`src/rtl/match_selector_if.sv`:
```
// Handshake and result bundle between the line-count stream, the match
// selector and the downstream result/host side.
interface match_selector_if #(
  parameter int CNT_W = 12,
  parameter int IDX_W = 10
);
  logic             start;
  logic             abort;
  logic [CNT_W-1:0] cnt_in;
  logic             cnt_valid;
  logic [CNT_W-1:0] thresh;
  logic             in_ready;
  logic             busy;
  logic [CNT_W-1:0] best_cnt;
  logic [IDX_W-1:0] best_idx;
  logic             hit;
  logic             done;
  logic             result_valid;

  modport master (
    output start, abort, cnt_in, cnt_valid, thresh,
    input  in_ready, busy, best_cnt, best_idx, hit, done, result_valid
  );

  modport slave (
    input  start, abort, cnt_in, cnt_valid, thresh,
    output in_ready, busy, best_cnt, best_idx, hit, done, result_valid
  );
endinterface

```
`src/rtl/match_selector.sv`:
```
// Minimum-weight search over NUM_CAND candidate line counts. Reports the
// smallest count, its index and whether it beats the latched threshold.
module match_selector #(
  parameter int CNT_W    = 12,
  parameter int IDX_W    = 10,
  parameter int NUM_CAND = 1024
) (
  input logic             clk,
  input logic             rst_n,
  match_selector_if.slave bus
);

  typedef enum logic [1:0] {IDLE, SCAN, DONE} state_t;

  localparam logic [IDX_W-1:0] LAST_IDX = IDX_W'(NUM_CAND - 1);

  state_t           state_q, state_d;
  logic [IDX_W-1:0] cnt_q, cnt_d;
  logic [CNT_W-1:0] best_cnt_q, best_cnt_d;
  logic [IDX_W-1:0] best_idx_q, best_idx_d;
  logic             hit_q, hit_d;
  logic             done_q, done_d;
  logic             result_valid_q, result_valid_d;
  logic [CNT_W-1:0] thresh_q, thresh_d;

  logic             accept;
  logic             better;
  logic [CNT_W-1:0] cand_cnt;
  logic [IDX_W-1:0] cand_idx;

  // Candidate best after folding in the current sample (first sample always wins, ties keep the earlier index).
  always_comb begin
    accept   = (state_q == SCAN) && bus.cnt_valid;
    better   = (cnt_q == '0) || (bus.cnt_in < best_cnt_q);
    cand_cnt = better ? bus.cnt_in : best_cnt_q;
    cand_idx = better ? cnt_q : best_idx_q;
  end

  // Next-state and result update; abort beats start, start beats normal progress.
  always_comb begin
    state_d        = state_q;
    cnt_d          = cnt_q;
    best_cnt_d     = best_cnt_q;
    best_idx_d     = best_idx_q;
    hit_d          = hit_q;
    done_d         = 1'b0;
    result_valid_d = result_valid_q;
    thresh_d       = thresh_q;

    if (bus.abort) begin
      result_valid_d = 1'b0;
      if (state_q != IDLE) begin
        state_d    = IDLE;
        cnt_d      = '0;
        best_cnt_d = '1;
        best_idx_d = '0;
        hit_d      = 1'b0;
      end
    end else if (bus.start) begin
      state_d        = SCAN;
      cnt_d          = '0;
      best_cnt_d     = '1;
      best_idx_d     = '0;
      hit_d          = 1'b0;
      result_valid_d = 1'b0;
      thresh_d       = bus.thresh;
    end else begin
      case (state_q)
        SCAN: begin
          if (accept) begin
            best_cnt_d = cand_cnt;
            best_idx_d = cand_idx;
            cnt_d      = cnt_q + IDX_W'(1);
            if (cnt_q == LAST_IDX) begin
              state_d        = DONE;
              done_d         = 1'b1;
              result_valid_d = 1'b1;
              hit_d          = (cand_cnt <= thresh_q);
            end
          end
        end
        DONE:    state_d = IDLE;
        default: state_d = state_q;
      endcase
    end
  end

  // State and result registers with synchronous active-low reset.
  always_ff @(posedge clk) begin
    if (!rst_n) begin
      state_q        <= IDLE;
      cnt_q          <= '0;
      best_cnt_q     <= '1;
      best_idx_q     <= '0;
      hit_q          <= 1'b0;
      done_q         <= 1'b0;
      result_valid_q <= 1'b0;
      thresh_q       <= '0;
    end else begin
      state_q        <= state_d;
      cnt_q          <= cnt_d;
      best_cnt_q     <= best_cnt_d;
      best_idx_q     <= best_idx_d;
      hit_q          <= hit_d;
      done_q         <= done_d;
      result_valid_q <= result_valid_d;
      thresh_q       <= thresh_d;
    end
  end

  assign bus.in_ready     = (state_q == SCAN);
  assign bus.busy         = (state_q == SCAN);
  assign bus.best_cnt     = best_cnt_q;
  assign bus.best_idx     = best_idx_q;
  assign bus.hit          = hit_q;
  assign bus.done         = done_q;
  assign bus.result_valid = result_valid_q;

endmodule

```
`src/flat_wrapper.sv`:
```
// flat-port wrapper written by rule: the top's interface ports become plain ports
module match_selector_flat 
#(
  parameter int CNT_W    = 12,
  parameter int IDX_W    = 10,
  parameter int NUM_CAND = 1024
)
  (clk, rst_n, bus_start, bus_abort, bus_cnt_in, bus_cnt_valid, bus_thresh, bus_in_ready, bus_busy, bus_best_cnt, bus_best_idx, bus_hit, bus_done, bus_result_valid);
  match_selector_if #(.CNT_W(CNT_W), .IDX_W(IDX_W)) bus_i ();
  input logic clk;
  input logic rst_n;
  input wire logic [$bits(bus_i.start)-1:0] bus_start;
  input wire logic [$bits(bus_i.abort)-1:0] bus_abort;
  input wire logic [$bits(bus_i.cnt_in)-1:0] bus_cnt_in;
  input wire logic [$bits(bus_i.cnt_valid)-1:0] bus_cnt_valid;
  input wire logic [$bits(bus_i.thresh)-1:0] bus_thresh;
  output wire logic [$bits(bus_i.in_ready)-1:0] bus_in_ready;
  output wire logic [$bits(bus_i.busy)-1:0] bus_busy;
  output wire logic [$bits(bus_i.best_cnt)-1:0] bus_best_cnt;
  output wire logic [$bits(bus_i.best_idx)-1:0] bus_best_idx;
  output wire logic [$bits(bus_i.hit)-1:0] bus_hit;
  output wire logic [$bits(bus_i.done)-1:0] bus_done;
  output wire logic [$bits(bus_i.result_valid)-1:0] bus_result_valid;
  assign bus_i.start = bus_start;
  assign bus_i.abort = bus_abort;
  assign bus_i.cnt_in = bus_cnt_in;
  assign bus_i.cnt_valid = bus_cnt_valid;
  assign bus_i.thresh = bus_thresh;
  assign bus_in_ready = bus_i.in_ready;
  assign bus_busy = bus_i.busy;
  assign bus_best_cnt = bus_i.best_cnt;
  assign bus_best_idx = bus_i.best_idx;
  assign bus_hit = bus_i.hit;
  assign bus_done = bus_i.done;
  assign bus_result_valid = bus_i.result_valid;
  match_selector #(.CNT_W(CNT_W), .IDX_W(IDX_W), .NUM_CAND(NUM_CAND)) u_core (.clk(clk), .rst_n(rst_n), .bus(bus_i));
endmodule
```
`config.mk`:
```
export PLATFORM = ihp-sg13g2
export DESIGN_NAME = match_selector_flat
export DESIGN_NICKNAME = d
export VERILOG_FILES = /design/src/rtl/match_selector_if.sv /design/src/rtl/match_selector.sv /design/src/flat_wrapper.sv
export SDC_FILE = /design/constraint.sdc
export NUM_CORES = 1
export LEC_CHECK = 0
export BUFFER_PORTS_ARGS = -buffer_cell sg13g2_buf_4
export CAP_MARGIN = 20
export CORE_UTILIZATION = 60
export CTS_CLUSTER_DIAMETER = 60
export DETAILED_ROUTE_END_ITERATION = 6
export PLACE_DENSITY = 0.95
export SYNTH_ARGS = -nofsm -noshare
export SYNTH_HDL_FRONTEND = slang
export SYNTH_SLANG_ARGS = --single-unit
```
`constraint.sdc`:
```
create_clock -name clk -period 3.8 [get_ports clk]
set_input_delay 0.57 -clock clk [delete_from_list [all_inputs] [get_ports clk]]
set_output_delay 0.57 -clock clk [all_outputs]
set_load 0.02 [all_outputs]
```
`ihp-sg13g2_excerpts/config.mk`:
```
# From ihp-sg13g2/config.mk (excerpt)
# The design's config.mk overrides what is set with ?=.
export DONT_USE_CELLS += \
sg13g2_lgcp_1 \
sg13g2_sighold \
sg13g2_slgcp_1 \
sg13g2_dfrbp_2
export CORE_MARGIN ?= 17.5
export PLACE_DENSITY ?= 0.65
export MIN_ROUTING_LAYER    ?= Metal2
export MAX_ROUTING_LAYER    ?= Metal5
```
`ihp-sg13g2_excerpts/tech.lef`:
```
# From ihp-sg13g2/lef/sg13g2_tech.lef (excerpt)
LAYER Metal1
  TYPE ROUTING ;
  DIRECTION HORIZONTAL ;
  PITCH 0.42 ;
  WIDTH 0.16 ;
END Metal1
LAYER Metal2
  TYPE ROUTING ;
  DIRECTION VERTICAL ;
  PITCH 0.48 ;
  WIDTH 0.20 ;
END Metal2
LAYER Metal3
  TYPE ROUTING ;
  DIRECTION HORIZONTAL ;
  PITCH 0.42 ;
  WIDTH 0.20 ;
END Metal3
LAYER Metal4
  TYPE ROUTING ;
  DIRECTION VERTICAL ;
  PITCH 0.48 ;
  WIDTH 0.20 ;
END Metal4
LAYER Metal5
  TYPE ROUTING ;
  DIRECTION HORIZONTAL ;
  PITCH 0.42 ;
  WIDTH 0.20 ;
END Metal5
# From ihp-sg13g2/lef/sg13g2_stdcell.lef (excerpt)
SITE CoreSite
  CLASS CORE ;
  SIZE 0.48 BY 3.78 ;
END CoreSite
```
`ihp-sg13g2_excerpts/setRC.tcl`:
```
# From ihp-sg13g2/setRC.tcl (excerpt)
# Resistance in kohm and capacitance in pF, per um of wire. Final timing uses extracted values instead.
set_layer_rc -layer Metal2 -resistance 2.53519E-03 -capacitance 1.69121E-04
set_layer_rc -layer Metal3 -resistance 1.54329E-03 -capacitance 1.82832E-04
set_layer_rc -layer Metal4 -resistance 6.31424E-04 -capacitance 1.66454E-04
set_layer_rc -layer Metal5 -resistance 6.84051E-04 -capacitance 8.57431E-05
set_wire_rc -signal -resistance 2.07259E-03 -capacitance 1.73072E-04
set_wire_rc -clock -resistance 2.48603E-03 -capacitance 1.44812E-04
```
`ihp-sg13g2_excerpts/cells.lib`:
```
/* Parts of the Liberty data used for synthesis and timing (excerpt, values as in the source).
   Cells: for some kinds of gate, the type with the most total area after synthesis of the first
   run. It also covers part of the worst setup path after layout of the first run. Delay tables are
   given for some arcs of that path, cut to the rows and columns near its slews and loads. Of an
   arc's conditions, only those that set its delay on the path are kept. Further tables are
   examples, with their first few index points only. Everything else is left out. */
/* ihp-sg13g2/lib/sg13g2_stdcell_typ_1p20V_25C.lib */
library (sg13g2_stdcell_typ_1p20V_25C) {
  delay_model : table_lookup;
  capacitive_load_unit (1,pf);
  leakage_power_unit : "1pW";
  time_unit : "1ns";
  voltage_unit : "1V";
  input_threshold_pct_fall : 50;
  input_threshold_pct_rise : 50;
  nom_temperature : 25;
  nom_voltage : 1.2;
  output_threshold_pct_fall : 50;
  output_threshold_pct_rise : 50;
  slew_lower_threshold_pct_fall : 20;
  slew_lower_threshold_pct_rise : 20;
  slew_upper_threshold_pct_fall : 80;
  slew_upper_threshold_pct_rise : 80;
  operating_conditions (sg13g2_stdcell_typ_1p20V_25C) {
    process : 1;
    temperature : 25;
    voltage : 1.2;
  }
  power_lut_template (POWER_7x7ds1) {
    variable_1 : input_transition_time;
    variable_2 : total_output_net_capacitance;
  }
  lu_table_template (TIMING_DELAY_7x7ds1) {
    variable_1 : input_net_transition;
    variable_2 : total_output_net_capacitance;
  }
  power_lut_template (passive_POWER_7x1ds1) {
    variable_1 : input_transition_time;
  }
  cell (sg13g2_a21oi_1) {
    area : 9.072;
    cell_leakage_power : 114.477;
    pin (Y) {
      direction : "output";
      function : "!((A1*A2)+B1)";
      max_capacitance : 0.3;
    }
    pin (A1) {
      direction : "input";
      capacitance : 0.00301392;
      rise_capacitance : 0.00298592;
      fall_capacitance : 0.00304192;
    }
    pin (A2) {
      direction : "input";
      capacitance : 0.00304949;
      rise_capacitance : 0.00309582;
      fall_capacitance : 0.00300316;
    }
    pin (B1) {
      direction : "input";
      capacitance : 0.00287829;
      rise_capacitance : 0.0029488;
      fall_capacitance : 0.00280779;
    }
  }
  cell (sg13g2_a22oi_1) {
    area : 10.8486;
    pin (Y) {
      direction : "output";
      function : "!((A1*A2)+(B1*B2))";
      max_capacitance : 0.3;
      timing () {
        related_pin : "A2";
        timing_sense : negative_unate;
        timing_type : combinational;
        when : "(A1 * B1)";
        cell_fall (TIMING_DELAY_7x7ds1) {
          index_1 ("0.0966, 0.174, 0.3294");
          index_2 ("0.001, 0.0234");
          values ( \
            "0.0785711, 0.180684", \
            "0.0991092, 0.213344", \
            "0.128457, 0.267354" \
          );
        }
      }
    }
    pin (A1) {
      direction : "input";
      capacitance : 0.00310361;
      rise_capacitance : 0.00308057;
      fall_capacitance : 0.00312665;
    }
    pin (A2) {
      direction : "input";
      capacitance : 0.00309569;
      rise_capacitance : 0.00314706;
      fall_capacitance : 0.00304433;
    }
    pin (B1) {
      direction : "input";
      capacitance : 0.00303787;
      rise_capacitance : 0.00317505;
      fall_capacitance : 0.0029007;
    }
    pin (B2) {
      direction : "input";
      capacitance : 0.00301539;
      rise_capacitance : 0.00307879;
      fall_capacitance : 0.002952;
    }
  }
  cell (sg13g2_buf_1) {
    area : 7.2576;
    pin (X) {
      direction : "output";
      function : "A";
      max_capacitance : 0.3;
      timing () {
        related_pin : "A";
        timing_sense : positive_unate;
        timing_type : combinational;
        cell_rise (TIMING_DELAY_7x7ds1) {
          index_1 ("0.0186, 0.0966, 0.174, 0.3294, 0.6408");
          index_2 ("0.001, 0.0234, 0.039, 0.0648");
          values ( \
            "0.0497009, 0.115315, 0.158891, 0.230819", \
            "0.0829743, 0.149228, 0.192875, 0.26469", \
            "0.103788, 0.170779, 0.214343, 0.286279", \
            "0.132908, 0.202704, 0.246186, 0.317797", \
            "0.172056, 0.249008, 0.292117, 0.363637" \
          );
        }
      }
    }
    pin (A) {
      direction : "input";
      capacitance : 0.00226339;
      rise_capacitance : 0.00229273;
      fall_capacitance : 0.00223405;
    }
  }
  cell (sg13g2_dfrbpq_1) {
    area : 48.9888;
    cell_leakage_power : 510.516;
    pin (Q) {
      direction : "output";
      function : "IQ";
      max_capacitance : 0.3;
    }
    pin (CLK) {
      direction : "input";
      capacitance : 0.00276968;
      rise_capacitance : 0.00296935;
      fall_capacitance : 0.00253673;
      internal_power () {
        rise_power (passive_POWER_7x1ds1) {
          index_1 ("0.0186, 0.0966");
          values ( \
            "0.0110468, 0.0106605" \
          );
        }
      }
    }
    pin (D) {
      direction : "input";
      capacitance : 0.00141962;
      rise_capacitance : 0.00140953;
      fall_capacitance : 0.00142972;
    }
    pin (RESET_B) {
      direction : "input";
      capacitance : 0.00508666;
      rise_capacitance : 0.00509659;
      fall_capacitance : 0.00507838;
    }
    ff (IQ,IQN) {
      clear : "RESET_B'";
      clocked_on : "CLK";
      next_state : "D";
    }
  }
  cell (sg13g2_nand2b_1) {
    area : 9.072;
    cell_leakage_power : 128.618;
    pin (Y) {
      direction : "output";
      function : "!(!A_N*B)";
      max_capacitance : 0.3;
      internal_power () {
        related_pin : "B";
        rise_power (POWER_7x7ds1) {
          index_1 ("0.0186, 0.0966");
          index_2 ("0.001, 0.0234");
          values ( \
            "0.00203708, 0.00218975", \
            "0.00189283, 0.00205823" \
          );
        }
      }
    }
    pin (A_N) {
      direction : "input";
      capacitance : 0.00224218;
      rise_capacitance : 0.0022721;
      fall_capacitance : 0.00221226;
    }
    pin (B) {
      direction : "input";
      capacitance : 0.00302537;
      rise_capacitance : 0.00314371;
      fall_capacitance : 0.00290704;
    }
  }
  cell (sg13g2_nor2_1) {
    area : 7.2576;
    cell_leakage_power : 82.9235;
    pin (Y) {
      direction : "output";
      function : "!(A+B)";
      max_capacitance : 0.3;
      timing () {
        related_pin : "B";
        timing_sense : negative_unate;
        timing_type : combinational;
        cell_rise (TIMING_DELAY_7x7ds1) {
          index_1 ("0.0186, 0.0966, 0.174, 0.3294");
          index_2 ("0.001, 0.0234");
          values ( \
            "0.0354437, 0.167884", \
            "0.0583183, 0.203188", \
            "0.0706742, 0.236449", \
            "0.0875366, 0.294866" \
          );
        }
      }
    }
    pin (A) {
      direction : "input";
      capacitance : 0.00304068;
      rise_capacitance : 0.00301218;
      fall_capacitance : 0.00306918;
    }
    pin (B) {
      direction : "input";
      capacitance : 0.00291906;
      rise_capacitance : 0.00299277;
      fall_capacitance : 0.00284534;
    }
  }
  cell (sg13g2_o21ai_1) {
    area : 9.072;
    cell_leakage_power : 126.64;
    pin (Y) {
      direction : "output";
      function : "!((A1+A2)*B1)";
      max_capacitance : 0.3;
      timing () {
        related_pin : "A1";
        timing_sense : negative_unate;
        timing_type : combinational;
        cell_rise (TIMING_DELAY_7x7ds1) {
          index_1 ("0.0186, 0.0966");
          index_2 ("0.001, 0.0234, 0.039");
          values ( \
            "0.0668415, 0.223627, 0.330984", \
            "0.0953483, 0.256032, 0.363672" \
          );
        }
      }
    }
    pin (A1) {
      direction : "input";
      capacitance : 0.00337155;
      rise_capacitance : 0.00346418;
      fall_capacitance : 0.00327892;
    }
    pin (A2) {
      direction : "input";
      capacitance : 0.0033406;
      rise_capacitance : 0.00352754;
      fall_capacitance : 0.00315366;
    }
    pin (B1) {
      direction : "input";
      capacitance : 0.00320963;
      rise_capacitance : 0.00329962;
      fall_capacitance : 0.00311964;
    }
  }
  cell (sg13g2_or3_1) {
    area : 12.7008;
    pin (X) {
      direction : "output";
      function : "(A+B+C)";
      max_capacitance : 0.3;
      timing () {
        related_pin : "B";
        timing_sense : positive_unate;
        timing_type : combinational;
        cell_fall (TIMING_DELAY_7x7ds1) {
          index_1 ("0.0966, 0.174");
          index_2 ("0.001, 0.0234, 0.039");
          values ( \
            "0.156272, 0.231527, 0.269774", \
            "0.177169, 0.254006, 0.292505" \
          );
        }
      }
    }
    pin (A) {
      direction : "input";
      capacitance : 0.00259423;
      rise_capacitance : 0.00260481;
      fall_capacitance : 0.00258366;
    }
    pin (B) {
      direction : "input";
      capacitance : 0.00252763;
      rise_capacitance : 0.00256438;
      fall_capacitance : 0.00249088;
    }
    pin (C) {
      direction : "input";
      capacitance : 0.00240308;
      rise_capacitance : 0.00249939;
      fall_capacitance : 0.00230678;
    }
  }
}
```
Word-level counts from Yosys, hierarchy flattened
Index checks and enable logic that the tools add are counted.
{"block": "op_classes", "order_cmp": 2, "n_addsub": 1, "reduce_logical": 17, "muxes": 29, "n_bitwise": 4, "eq_ne": 6}
{"operator": "10-bit two-way mux", "count": 10}
{"operator": "12-bit two-way mux", "count": 6}
{"operator": "12-bit less-or-equal comparator", "count": 1}
{"operator": "12-bit < comparator", "count": 1}
{"operator": "4-bit AND reduction", "count": 3}
{"operator": "3-bit nonzero test", "count": 4}
{"operator": "10-bit by 1-bit adder with 10-bit output (second input constant)", "count": 1}
{"operator": "10-bit == test (second input constant)", "count": 1}
{"operator": "10-bit zero test", "count": 1}
{"operator": "2-bit two-way mux", "count": 5}
{"operator": "4-bit by 3-bit inequality test with 1-bit output (second input constant)", "count": 2}
{"operator": "1-bit two-way mux", "count": 7}
{"operator": "3-bit AND reduction", "count": 2}
{"operator": "5-bit OR reduction", "count": 1}
{"operator": "1-bit inverter", "count": 4}
{"operator": "2-bit one-hot mux with 2 select lines", "count": 1}
{"operator": "4-bit nonzero test", "count": 1}
{"operator": "3-bit OR reduction", "count": 1}
{"operator": "2-bit by 1-bit == test with 1-bit output (second input constant)", "count": 1}
{"operator": "2-bit == test (second input constant)", "count": 1}
{"operator": "2-bit by 1-bit inequality test with 1-bit output (second input constant)", "count": 1}
{"operator": "2-bit AND reduction", "count": 1}
{"operator": "2-bit nonzero test", "count": 1}
{"operator": "1-bit logical AND", "count": 1}
{"operator": "1-bit logical OR", "count": 1}
{"block": "totals", "output_inout_bits": 27, "word_cells": 67, "register_bits": 49, "in_bits": 29}

Longest topological paths before layout
Gate-level depths: netlist of the first run.
{"block": "depth", "word_depth": 9, "depth_mapped": 14, "mapped_depth_nobuf": 11}

Least setup slack after synthesis of the first run
OpenSTA, ideal clock, no wires.
{"block": "synth_path", "path_kind": "input port to flip-flop", "from": "in bus_cnt_in[7]", "to": "reg u_core.hit_q, in the netlist u_core.bus.hit", "cell_stages": 13, "path_buffers": 2, "required_ns": 3.678, "arrival_time_ns": 1.965, "slack_ns": 1.713, "setup_time_ns": 0.122, "path_cell_list": "buf_8 -> nand2b_1 -> nand4_1 -> or4_1 -> a21oi_2 -> o21ai_1 -> buf_4 -> mux2_1 -> o21ai_1 -> nor4_2 -> nand4_1 -> o21ai_1 -> o21ai_1"}
{"block": "synth_between", "elab_chain_cells": 9}
{"element": "start: declaration", "line": "flat_wrapper.sv:14", "source": "input wire logic [$bits(bus_i.cnt_in)-1:0] bus_cnt_in;"}
{"element": "12-bit < comparator", "line": "match_selector.sv:34", "source": "better = (cnt_q == '0) || (bus.cnt_in < best_cnt_q);"}
{"element": "1-bit logical OR", "line": "match_selector.sv:34"}
{"element": "12-bit two-way mux *", "line": "match_selector.sv:35", "source": "cand_cnt = better ? bus.cnt_in : best_cnt_q;"}
{"element": "12-bit less-or-equal comparator *", "line": "match_selector.sv:78", "source": "hit_d = (cand_cnt <= thresh_q);"}
{"element": "1-bit two-way mux *", "line": "match_selector.sv:74", "source": "if (cnt_q == LAST_IDX) begin"}
{"element": "1-bit two-way mux *", "line": "match_selector.sv:70", "source": "if (accept) begin"}
{"element": "1-bit two-way mux *", "line": "match_selector.sv:68", "source": "case (state_q)"}
{"element": "1-bit two-way mux *", "line": "match_selector.sv:59", "source": "end else if (bus.start) begin"}
{"element": "1-bit two-way mux *", "line": "match_selector.sv:50", "source": "if (bus.abort) begin"}
{"element": "end signal: assignment", "line": "match_selector.sv:104", "source": "hit_q <= hit_d;"}
{"element": "end: declaration", "line": "match_selector.sv:21", "source": "logic hit_q, hit_d;"}
Mark *: on every way between the ends. The rest lies on a longest branch, timed or not. The select of a mux whose other input is x is not followed.
A chain may end at the register's enable or synchronous reset.

Worst setup path in the final report of the first run
{"block": "layout_path", "from": "in bus_cnt_in[6]", "to": "reg u_core.best_idx_q[6], in the netlist u_core.bus.best_idx[6]"}
{"block": "layout_between", "elab_chain_cells": 4}
{"element": "12-bit < comparator", "line": "match_selector.sv:34"}
{"element": "1-bit logical OR", "line": "match_selector.sv:34"}
{"element": "3-bit nonzero test (no line)"}
{"element": "4-bit AND reduction (no line)"}
{"element": "end signal: assignment", "line": "match_selector.sv:103", "source": "best_idx_q <= best_idx_d;"}
{"element": "end: declaration", "line": "match_selector.sv:20", "source": "logic [IDX_W-1:0] best_idx_q, best_idx_d;"}
No other way between the ends.

Use of the excerpt's cells after synthesis of the first run
{"lib_cell": "dfrbpq_1", "count": 49, "total_area_um2": 2400.5}
{"lib_cell": "nand2b_1", "count": 44, "total_area_um2": 399.2}
{"lib_cell": "a21oi_1", "count": 41, "total_area_um2": 372.0}
{"lib_cell": "a22oi_1", "count": 27, "total_area_um2": 292.9}
{"lib_cell": "nor2_1", "count": 38, "total_area_um2": 275.8}
{"lib_cell": "o21ai_1", "count": 30, "total_area_um2": 272.2}
{"lib_cell": "buf_1", "count": 20, "total_area_um2": 145.2}
{"lib_cell": "or3_1", "count": 2, "total_area_um2": 25.4}
{"lib_cell": "other types (26)", "count": 179, "total_area_um2": 1908.7}
{"lib_cell": "all cells", "count": 430, "total_area_um2": 6091.7}

Cell delays on the worst setup path of the routed design of the first run
Extracted parasitics: loads include the wires, and delays are computed at the effective capacitance, not at the whole load.
{"block": "layout_launch", "path_kind": "input port to flip-flop", "input_arrival_ns": 0.5700}
{"lib_cell": "buf_4", "pins": "A -> X", "edges": "fall -> fall", "wire_delay_in_ns": 0.0001, "input_slew_ns": 0.0002, "fanout": 7, "load_cap_pF": 0.0260, "cell_delay_ns": 0.0707, "t_out_ns": 0.6408}
{"lib_cell": "nor2b_1", "pins": "B_N -> Y", "edges": "fall -> fall", "wire_delay_in_ns": 0.0004, "input_slew_ns": 0.0329, "fanout": 1, "load_cap_pF": 0.0040, "cell_delay_ns": 0.0723, "t_out_ns": 0.7136}
{"lib_cell": "o21ai_1", "pins": "A1 -> Y", "edges": "fall -> rise", "wire_delay_in_ns": 0.0000, "input_slew_ns": 0.0411, "fanout": 1, "load_cap_pF": 0.0045, "cell_delay_ns": 0.0999, "t_out_ns": 0.8135}
{"lib_cell": "a221oi_1", "pins": "B1 -> Y", "edges": "rise -> fall", "wire_delay_in_ns": 0.0000, "input_slew_ns": 0.0820, "fanout": 5, "load_cap_pF": 0.0211, "cell_delay_ns": 0.1641, "t_out_ns": 0.9776}
{"lib_cell": "or3_1", "pins": "B -> X", "edges": "fall -> fall", "wire_delay_in_ns": 0.0001, "input_slew_ns": 0.1734, "fanout": 3, "load_cap_pF": 0.0103, "cell_delay_ns": 0.2090, "t_out_ns": 1.1867}
{"lib_cell": "o21ai_1", "pins": "A2 -> Y", "edges": "fall -> rise", "wire_delay_in_ns": 0.0001, "input_slew_ns": 0.0565, "fanout": 5, "load_cap_pF": 0.0234, "cell_delay_ns": 0.2333, "t_out_ns": 1.4201}
{"lib_cell": "buf_1", "pins": "A -> X", "edges": "rise -> rise", "wire_delay_in_ns": 0.0003, "input_slew_ns": 0.2563, "fanout": 6, "load_cap_pF": 0.0353, "cell_delay_ns": 0.2206, "t_out_ns": 1.6410}
{"lib_cell": "nand2b_1", "pins": "B -> Y", "edges": "rise -> fall", "wire_delay_in_ns": 0.0005, "input_slew_ns": 0.1502, "fanout": 8, "load_cap_pF": 0.0342, "cell_delay_ns": 0.2356, "t_out_ns": 1.8772}
{"lib_cell": "nor2_1", "pins": "B -> Y", "edges": "fall -> rise", "wire_delay_in_ns": 0.0003, "input_slew_ns": 0.2101, "fanout": 3, "load_cap_pF": 0.0120, "cell_delay_ns": 0.1608, "t_out_ns": 2.0382}
{"lib_cell": "buf_1", "pins": "A -> X", "edges": "rise -> rise", "wire_delay_in_ns": 0.0001, "input_slew_ns": 0.1415, "fanout": 8, "load_cap_pF": 0.0399, "cell_delay_ns": 0.2076, "t_out_ns": 2.2459}
{"lib_cell": "a22oi_1", "pins": "A2 -> Y", "edges": "rise -> fall", "wire_delay_in_ns": 0.0002, "input_slew_ns": 0.1679, "fanout": 1, "load_cap_pF": 0.0058, "cell_delay_ns": 0.1218, "t_out_ns": 2.3679}
{"lib_cell": "nor2_1", "pins": "B -> Y", "edges": "fall -> rise", "wire_delay_in_ns": 0.0000, "input_slew_ns": 0.0744, "fanout": 1, "load_cap_pF": 0.0046, "cell_delay_ns": 0.0745, "t_out_ns": 2.4424}
{"block": "layout_capture", "arrival_time_ns": 2.4424, "required_ns": 3.9071, "slack_ns": 1.4647}

==> impl.org, run 1 <==
** Run status
- Result of the run :: completed

** Worst hold path
- Path type of the worst min-delay path :: reg -> reg
- The path with the worst hold slack has its endpoint at u_core.bus.result_valid$_SDFFE_PP0P_.
- Counting instances, the worst hold path has a depth of 2.
- In this run the most critical hold path is launched from u_core.bus.result_valid$_SDFFE_PP0P_.

** Setup path
- The worst setup path is of the in -> reg kind.
- Maximum fanout encountered on the critical timing path :: 8
- Internal reg-to-reg setup slack :: 1.59 ns
- The number of cells on the worst reg-to-reg path is 12.
- At the worst endpoint, the required time is 3.91 ns.
- The startpoint identified for the worst register-to-register timing path is u_core.bus.best_cnt[9]$_SDFFE_PN1P_.
- Startpoint types :: input port
- STA classifies the critical path endpoint as a flip-flop.
- Worst setup startpoint :: bus_cnt_in[6]
- Worst reg2reg path endpoint :: u_core.bus.hit$_SDFFE_PN0P_
- Arr. time, crit path :: 2.44 ns

** Pwr
- Sw Pwr :: 181 uW
- Summed over all cells, the static leakage comes to 0.209 uW.
- Net switching is 17.9% of the power.
- The worst-case IR drop observed on VDD is 2.10 mV.
- Cell Pwr Density :: 142 nW/um^2
- Of the total power, the clock network draws 20.7%.
- P_int :: 827 uW
- Of the total power, combinational logic draws 10.4%.
- Fraction of power consumed by sequential logic :: 68.9%

** CTS
- Number of buffers inserted during clock tree synthesis :: 9
- CTS H-tree lvls :: 3
- Root Buffer Master :: buf_4
- TritonCTS built the clock tree.
- Buffers inserted to repair hold after CTS numbered 0.
- Clock Latency Late Sink :: 0.23 ns
- Post-CTS sizing :: 0
- Clock sink count :: 49
- In this run the post-CTS setup repair buffer count came out at 0.
- Clock-pin slew was measured on the worst setup and hold paths at 0.05 ns.
- Maximum number of buffers from clock root to sink :: 2

** Floorplan
- The die is 136 um wide.
- Area of the core region :: 9860 um^2
- Number of ports placed on the die boundary :: 56
- Row generation in the floorplan step produced 26 rows.
- Starting Density :: 61.8%
- Measured along the y axis, the die boundary spans 136 um.
- The flow inserted 0 tap cells.
- The die covers 18400 um^2.

** Logic synthesis
- Synth unique cells :: 34
- The synthesized design spends more area on one cell type than any other, namely dfrbpq_1.
- Mean instance size in the synthesized netlist :: 14.2 um^2
- Post-synthesis instance total :: 430
- Post-synth top area share :: 39.4%
- In the synthesized netlist the dominant register cell turns out to be dfrbpq_1.
- Top cells by area in the synthesized netlist :: dfrbpq_1 39%, nand2b_1 6.6%, a21oi_1 6.1%
- Post-synth top cells :: 49 x dfrbpq_1, 45 x nand2_1, 44 x nand2b_1
- Count leader, synth :: dfrbpq_1
- Synth Cell Area :: 6090 um^2
- Synth warn :: 1
- Seq cells post-synth :: 49
- The share of the Yosys chip area taken by registers is 39.4%.

** STA
- Derived from the worst setup path, the maximum achievable clock frequency is 0.428 GHz.
- Final setup skew :: 0.00472 ns
- Final setup fails :: 0
- Final setup TNS :: 0 ns
- After layout, the worst path uses 61.5% of the clock period.
- Max Slew Vio Count :: 0
- Min Tclk post-route :: 2.34 ns
- Worst rel slew slack :: 80.6%
- Transition at the pin with the smallest max-transition slack :: 0.487 ns
- Setup repair after global routing left no endpoint under its margin.
- The max-fanout violation count came to 0.
- In the post-route analysis, the smallest setup slack over all paths is 1.46 ns.
- Number of hold-slack violations in the final timing report :: 0

** Detailed routing
- The count of nets left with antenna violations once routing finished came out at 0.
- In the routed layout, each cell is associated on average with a via count of 6.00.
- After the first detailed-routing iteration, the DRC count stood at 253.
- DRC violation count after routing :: 0
- Average wire per cell in the routed design :: 22.7 um
- The first detailed-routing pass took 4 iterations.
- The final layout contains routed wiring with a total length of 12000 um.
- Total number of vias :: 3179

** Cells and area
- Count of fill cells added during filler insertion :: 490
- Combined flip-flop and latch cell area :: 2400 um^2
- In the final layout, the multi-input gates occupy 3190 um^2.
- The net count of the finished layout is 554.
- P&R area growth vs syn :: 16.6%
- Number of antenna cells inserted :: 0
- The post-route netlist has 13.4% of its cells at a drive strength greater than 1.

** Global routing
- Wire length of the first global-routing pass :: 19200 um
- Overall global routing resource usage :: 9.16%
- The number of global-route vias before repair was 3044.
- Entering global routing, the biggest net connects 9 pins.
- Remaining global-route overflow :: 0
- Number of antenna violations at the first check in global routing :: 0

** Placed design
- During placement, the flow inserted port buffers numbering 55.
- Placer's final routability congestion estimate :: 0.490
- Detailed placement ended at an HPWL of 9860 um.
- Worst setup slack before clock tree synthesis :: 1.26 ns

** Job
- Max-cap violations in this run came to 0.
worst max-delay path by stage:
stage / endpoint / slack [ns]
floorplan: u_core.bus.hit$_SDFFE_PN0P_ / 1.71
global placement: u_core.bus.hit$_SDFFE_PN0P_ / 1.35
detailed placement: u_core.bus.best_idx[6]$_SDFFE_PN0P_ / 1.26
CTS: u_core.bus.best_idx[6]$_SDFFE_PN0P_ / 1.50
global route: u_core.bus.best_idx[6]$_SDFFE_PN0P_ / 1.27
finish: u_core.bus.best_idx[6]$_SDFFE_PN0P_ / 1.46
worst max-delay path, cell delays in order:
cell      delay [ns]
buf_4           0.07
nor2b_1         0.07
o21ai_1         0.10
a221oi_1        0.16
or3_1           0.21
o21ai_1         0.23
buf_1           0.22
nand2b_1        0.24
nor2_1          0.16
buf_1           0.21
a22oi_1         0.12
nor2_1          0.07
routing by layer:
layer	wire length (um)	global-route usage, %
Metal5	0	0
Metal4	822	0.102
Metal3	4620	11.8
Metal2	6600	26.6
area by class of cell:
type	instances	share of cell area, %
Sequential cell	49	33.8
Clock inverter	7	0.536
Multi-Input combinational cell	331	44.9
Inverter	16	1.23
Tie cell	49	5.01
Clock buffer	9	1.84
Timing Repair Buffer	69	12.7
logic make-up after synthesis:
group	share of synthesized area, %
simple gates	28.9
compound gates	18.3
flops	39.4
buf+inv	8.10
xor+xnor	2.86
mux	2.38
other cells	0.119
stage by stage:
step	std cells	total power [uW]	util (%)	hold slack, ns	instance area, um^2
final	530	1010	72.0	0.295	7100
after global routing	530	1050	72.0	0.316	7100
after CTS	530	1010	72.0	0.301	7100
after detailed placement	514	806	70.3	0.287	6930
after global placement	514	803	70.3	0.277	6930
after floorplan	478	775	-	0.286	6440
state kept, by name, summed over array words and instances, names as in the netlist:
name and count:
u_core.bus.done 1, u_core.thresh_q 12, u_core.state_q 2, u_core.cnt_q 10
u_core.bus.hit 1, u_core.bus.best_cnt 12, u_core.bus.result_valid 1, u_core.bus.best_idx 10
power by group through the flow:
stage | sequential (uW) | clock (uW) | combinational [uW]
after detailed placement | 704 | 0 | 102
after global placement | 703 | 0 | 99.2
after global routing | 694 | 239 | 116
after floorplan | 701 | 0 | 74.0
after CTS | 694 | 216 | 103
final | 695 | 209 | 105
cells in the final DEF (no fill, tap or decap):
cell      netlist  final
dfrbpq_1       49     49
nand2b_1       44     44
nor2b_1        20     20
buf_4           1     64
nor4_2          2      2
buf_1          20     14
and2_1         11     11
or2_1           4      4
and4_1          3      3
or4_1           1      1
inv_1          16     23
or3_1           2      2
a21oi_2         2      2
a21oi_1        41     41
nor2_2          2      2
nand2b_2        1      1
nor3_1          6      6
mux2_1          8      8
a21o_1          7      7
nand2_1        45     45
xor2_1          7      7
nand4_1         8      8
a221oi_1        4      4
a22oi_1        27     27
xnor2_1         5      5
nand3_1         5      5
and3_1          1      1
o21ai_1        30     30
nor4_1          7      7
tiehi           1     49
nor2_1         38     38
Note: power is estimated with default switching activity, not from simulation.
==> run 2: changes to the inputs <==
CORE_UTILIZATION = 53   (was 60)
PLACE_DENSITY = 0.9   (was 0.95)
clock period = 2.1 ns   (was 3.8 ns; I/O delays follow)
==> run 2 against run 1 <==
- critical path depth fell by 1
- power rose by 83%
- first-iteration DRC count decreased by 10%
- sequential share of layout area fell by 0.99 points
- cell count rose by 4.7%
- clock power up 87%
- clock skew is 0.0074 ns higher
- register-to-register slack got worse by 1.5 ns
- combinational power grew 91%
- via count increased by 4.9%
==> impl.org, run 2 (same netlist as run 1, synthesis figures left out) <==
** Detailed routing
- The detailed router placed 3336 vias in this run.
- Dividing the detail-routed via count by the number of cells gives 6.01.
- Routed length on Metal4 :: 841 um
- Before antenna repair, the detailed router went through 4 iterations.
- In the final routing, the length of wire on Metal2 measures 6870 um.
- Initial detailed-routing violation count :: 227
- Routed Wire Length :: 12700 um
- Average wire per cell in the routed design :: 22.9 um
- DRC violation count after routing :: 0
- Antenna-violating nets left :: 0
- Wire segments on Metal3 add up to 5000 um in the final route.

** Setup path
- Internal reg-to-reg setup slack :: 0.13 ns
- CP endpoint kind :: flip-flop
- Required @ worst endpoint :: 2.21 ns
- Arr. time, crit path :: 2.08 ns
- Slowest stage delay, CP :: 0.25 ns
- On the critical path, the stage with the largest delay is an instance of dfrbpq_2.
- Tracing the worst setup path back leads to its startpoint at u_core.bus.best_cnt[11]$_SDFFE_PN1P_.
- In this run the critical register-to-register path is captured at u_core.bus.hit$_SDFFE_PN0P_.
- The critical path is of the reg -> reg type.
- Traced cell by cell, the critical path runs through nor2b_1, o21ai_1, or3_1, o21ai_1, buf_2, mux2_2, nor2_2, o21ai_1, a221oi_1, o21ai_1, o21ai_1.
- Reg2Reg Launch Point :: u_core.bus.best_cnt[11]$_SDFFE_PN1P_
- Top cell by count, worst path :: o21ai_1
- Maximum fanout encountered on the critical timing path :: 8
- Worst reg-to-reg path cell count :: 11
- Startpoint types :: flip-flop

** Pwr
- Clock share of power :: 21.1%
- In this run the power spent charging and discharging nets is 342 uW.
- Sw frac :: 18.5%
- Logic pwr share :: 10.9%
- Leak :: 0.260 uW
- Worst ir drop on vdd :: 2.92 mV
- In this run, flip-flops and latches consume 68.0% of the power.
- Power spread over the standard cell area amounts to 251 nW/um^2.
- Power consumption :: 1850 uW
- P_int :: 1500 uW

** Cells and area
- The net count of the finished layout is 579.
- The repair_antennas step left the layout with diodes totalling 0.
- Proportion of layout cells with a drive suffix above 1 :: 16.2%
- Top library cells by usage in the layout, fill and taps aside :: 65 x buf_4, 49 x tiehi, 45 x nand2_1
- Finished layout cell area :: 7350 um^2
- Counting the fill cells in the layout gives 564.
- Leaving out fill and tap cells, the most frequent cell in the layout is buf_4.
- Relative to the synthesized area, the layout overhead comes to 20.6%.

** Worst hold path
- In this run the most critical hold path is launched from bus_abort.
- The worst hold path was traced through 2 stages.
- The path with the worst hold slack has its endpoint at u_core.state_q[0]$_SDFFE_PN0P_.
- The path class of the tightest hold or removal check is in -> reg.

** Global routing
- The number of global-route vias before repair came to 3267.
- Overall global routing resource usage :: 8.92%
- The first global-routing pass estimated 20800 um of wire.
- Summed over all layers, the global routing overflow is 0.
- The number of antenna violations at the first check in global routing was 0.
- Pin count of the biggest net entering global routing :: 9

** CTS
- CTS H-tree lvls :: 3
- Clock slew seen by the registers of the worst setup and hold paths :: 0.06 ns
- The tree is rooted in a buf_4.
- At the later pin of the worst-skew pair, clock insertion delay measures 0.23 ns.
- Clock sink count :: 49
- Counting along the longest clock path gives a buffer depth of 2.
- For this design, the CTS-stage hold fixing added 0 buffers.
- TritonCTS created 9 clock buffers.
- TritonCTS built the clock tree.

** Floorplan
- The region available for standard cell placement spans 10900 um^2.
- In this run the horizontal extent of the chip is 142 um.
- The floorplan has 27 rows.
- Overall die height :: 142 um
- Area of the die :: 20200 um^2
- Starting Density :: 56.0%
- During I/O placement, the number of pins put on the boundary was 56.
- For this floorplan the total number of well-tap instances is 0.

** Run status
- The flow ran to the end, and the final reports show no timing, DRC or antenna violations.

** STA
- Clock skew on the completed layout was measured at 0.0121 ns.
- For the pin with the worst max-slew slack, the measured transition is 0.380 ns.
- Based on the critical path, the design can be clocked at up to 0.507 GHz.
- The final count of pins violating max slew came to 0.
- In the finished design, the share of the clock period the worst path needs comes to 94.0%.
- Final setup fails :: 0
- Pins over their fanout limit :: 0
- The final-report hold violation count came to 0.
- Final setup TNS :: 0 ns
- Min Tclk post-route :: 1.97 ns
- In this run the tightest slew margin relative to its limit is 84.8%.

** Placed design
- After detailed placement, the total cell area comes to 7050 um^2.
- Placer's final routability congestion estimate :: 0.494
- Once detailed placement completed, the half-perimeter wirelength came to 10100 um.
- PortBufs :: 55

** Job
- Number of violations of the max-capacitance limit :: 0
run 2: final cells by class:
type | instances | area (um^2) | share of cell area, %
multi-input combinational | 331 | 3200 | 43.6
sequential | 49 | 2410 | 32.8
timing repair buffer | 94 | 1120 | 15.3
tie | 49 | 356 | 4.84
clock buffer | 9 | 131 | 1.78
inverter | 16 | 87.1 | 1.19
clock inverter | 7 | 38.1 | 0.519
run 2: metal layers:
layer / vias to the layer above / share of wire, % / GRT usage (%)
Metal5: - / 0.13 / 0
Metal1: 1702 / - / -
Metal3: 156 / 39 / 12.3
Metal2: 1476 / 54 / 24.4
Metal4: 2 / 6.6 / 0.414
run 2: what timing repair did:
| item | CTS | global route |
|---|---|---|
| setup buffers | 0 | 12 |
| resized for setup | 1 | 13 |
| pin swaps | 0 | 11 |
| endpoints found under the setup margin | 1 | 17 |
| hold endpoints to repair | 0 | 0 |
run 2: worst max-delay path, delay by kind of cell, from the launching register on:
family	cells	cell delay, ns
AO/OA/AOI/OAI	6	0.80
buffers and inverters	1	0.17
flip-flops	1	0.25
multiplexers	1	0.21
AND/OR/NAND/NOR	3	0.42
run 2: how the worst max path moves through the flow:
| stage | to | slack (ns) |
|---|---|---|
| after floorplan | u_core.bus.hit$_SDFFE_PN0P_ | 0.27 |
| after global placement | u_core.bus.best_cnt[2]$_SDFFE_PN1P_ | 0.07 |
| after detailed placement | u_core.bus.hit$_SDFFE_PN0P_ | -0.05 |
| after CTS | u_core.bus.hit$_SDFFE_PN0P_ | 0.04 |
| after global routing | u_core.bus.hit$_SDFFE_PN0P_ | -0.008 |
| final | u_core.bus.hit$_SDFFE_PN0P_ | 0.13 |
run 2: power by group through the flow:
stage	logic, uW	registers [uW]	clock network (uW)
after CTS	194	1250	397
after detailed placement	193	1270	0
after floorplan	134	1270	0
after global routing	223	1260	435
final	201	1260	390
after global placement	187	1270	0
run 2: metrics by stage:
stage	cells	utilization (%)	hold WS (ns)	setup WS, ns
after floorplan	478	-	0.286	0.268
after global placement	527	64.8	0.283	0.0738
after detailed placement	527	64.8	0.299	-0.0475
after CTS	543	66.4	0.232	0.0373
after global routing	555	67.6	0.222	-0.00825
final	555	67.6	0.241	0.126
==> run 3: changes to the inputs <==
BUFFER_PORTS_ARGS = -buffer_cell sg13g2_buf_2   (was -buffer_cell sg13g2_buf_4)
CORE_ASPECT_RATIO = 0.6   (was default)
==> run 3 against run 2 <==
- power down 0.64%
- non-clock buffer count down 7
- sequential power about the same
- register-to-register slack barely moved
- fmax fell by 0.36%
- critical path depth is 2 higher
- sequential share of layout area increased by 1.7 points
- critical endpoint unchanged
- global-route usage shrank 0.18 points
- hold slack improved by 0.0033 ns
- largest power group unchanged
- design area decreased by 5.0%
- flip-flop and latch count is the same
==> impl.org, run 3 (same netlist as run 1, synthesis figures left out) <==
** CTS
- Clock sink count :: 49
- Number of buffers inserted during clock tree synthesis :: 9
- TritonCTS built the clock tree.
- Maximum number of buffers from clock root to sink :: 2
- Root Buffer Master :: buf_4
- Clock-pin slew was measured on the worst setup and hold paths at 0.05 ns.
- The number of hold buffers added after CTS was 0.
- At the later pin of the worst-skew pair, clock insertion delay measures 0.24 ns.
- CTS H-tree lvls :: 3

** Setup path
- For this run, the slowest stage of the critical path takes 0.25 ns.
- Among all stages on the critical path, the largest delay is contributed by a221oi_1.
- STA classifies the critical path startpoint as a flip-flop.
- Maximum fanout encountered on the critical timing path :: 8
- By instance count, the cell type seen most on the critical path is o21ai_1.
- STA classifies the critical path endpoint as a flip-flop.
- Required @ worst endpoint :: 2.22 ns
- CP cell instances :: nand2b_2, nand4_1, a221oi_1, or3_1, o21ai_1, buf_1, buf_4, mux2_1, nor2_2, o21ai_1, a221oi_1, o21ai_1, o21ai_1
- Arr. time, crit path :: 2.10 ns
- Path type of the worst setup path :: reg -> reg

** Floorplan
- Starting Density :: 55.7%
- The design received a total of 0 well taps at floorplan.
- Die Width :: 173 um
- The die covers 20500 um^2.
- Core Rows :: 21
- Area of the core region :: 10900 um^2
- Overall die height :: 118 um
- Number of ports placed on the die boundary :: 56

** Detailed routing
- The routed design uses 6520 um of Metal3 wire.
- Initial detailed-routing violation count :: 145
- Routed Wire Length :: 12900 um
- Wl on Metal2 :: 5900 um
- Antenna-violating nets left :: 0
- The first detailed-routing pass ran for 4 iterations.
- Total number of vias :: 3310
- Average wire per cell in the routed design :: 23.6 um
- DRC violation count after routing :: 0
- Wire segments on Metal4 add up to 474 um in the final route.
- Via-per-instance ratio :: 6.04

** Run status
- The run finished with clean final reports.

** Placed design
- Routability-driven placement finished with a final weighted congestion of 0.528.
- PortBufs :: 55
- Placed wire-length estimate after detailed placement :: 10500 um
- Post-detailed-placement cell area :: 6770 um^2

** Worst hold path
- In this run the worst hold path is classified as in -> reg.

** STA
- Timing would allow up to 0.505 GHz.
- Transition at the pin with the smallest max-transition slack :: 0.368 ns
- The routed design could run at a clock period as short as 1.98 ns.
- The final count of pins violating max slew came to 0.
- Worst rel slew slack :: 85.3%
- Final Hold Slack :: 0.245 ns
- Fraction of the cycle the final worst path needs :: 94.3%
- Final setup fails :: 0
- Final setup skew :: 0.00577 ns
- Pins over their fanout limit :: 0
- Number of hold-slack violations in the final timing report :: 0

** Cells and area
- Leading cell type in the layout, fill and taps excluded :: buf_2
- The number of antenna diodes in the final layout is 0.
- Relative to the synthesized area, the layout overhead comes to 14.6%.
- In the final layout, the share of cells above drive strength 1 is 15.5%.
- The top cell types in the final layout, fill and taps aside, are 62 x buf_2, 49 x tiehi, 45 x nand2_1, 45 x dfrbpq_1, 44 x nand2b_1.
- Fin nets :: 572
- Finished layout cell area :: 6980 um^2
- Layout Utilization :: 63.8%

** Global routing
- Remaining global-route overflow :: 0
- Number of antenna violations at the first check in global routing :: 0
- The first global-routing pass estimated 20800 um of wire.
- Entering global routing, the biggest net connects 9 pins.
- For this run, the total global-route usage over all layers was measured as 8.74%.
- Vias in the first global route :: 3366

** Pwr
- Across the VDD grid, the largest voltage drop is 6.56 mV.
- Leak :: 0.279 uW
- The design draws 1830 uW.
- For this design the ratio of total power to cell area is 263 nW/um^2.

** Job
- Number of violations of the max-capacitance limit :: 0
run 3: repair_timing:
item,4_1_cts,5_1_grt
gates resized for setup,0,7
setup buffers,0,3
setup endpoints to repair,0,2
run 3: layer usage:
layer	global-route usage [%]	share of wire (%)	up-vias
Metal5	0	0.18	-
Metal4	0	3.7	4
Metal3	15.8	50	115
Metal2	19.5	46	1500
Metal1	-	-	1691
run 3: worst max-delay path: cells and delay by family, from the launching register on:
kind	cells	cell delay (ns)
buf+inv	2	0.21
compound gates	6	0.76
flops	1	0.23
mux	1	0.16
simple gates	4	0.52
run 3: worst paths after layout:
kind	from	endpoint	slack (ns)	depth (start not counted)
min reg2reg	u_core.bus.result_valid$_SDFFE_PP0P_	u_core.bus.result_valid$_SDFFE_PP0P_	0.30	2
max	u_core.bus.best_cnt[9]$_SDFFE_PN1P_	u_core.bus.hit$_SDFFE_PN0P_	0.12	13
max reg2reg	u_core.bus.best_cnt[9]$_SDFFE_PN1P_	u_core.bus.hit$_SDFFE_PN0P_	0.12	13
min	bus_thresh[10]	u_core.thresh_q[10]$_SDFFE_PN0P_	0.24	3
run 3: per-stage QoR:
stage	worst slack [ns]	cells	TNS, ns
floorplan	0.268	478	0
global placement	-0.000117	529	-0.000117
detailed placement	-0.0338	529	-0.0338
CTS	0.0564	545	0
global route	-0.00234	548	-0.00234
finish	0.119	548	0
run 3: layout make-up:
class | instances | area (um^2)
fillers | 580 | 3960
flip-flops and latches | 49 | 2410
clock inverters | 7 | 38.1
tie cells | 49 | 356
clock buffers | 9 | 131
inverters | 16 | 88.9
repair buffers | 87 | 767
multi-input cells | 331 | 3190
run 3: power breakdown:
part           total, uW  switching, uW  internal [uW]
registers           1260           12.4           1240
logic                191            114           77.3
clock network        387            219            168
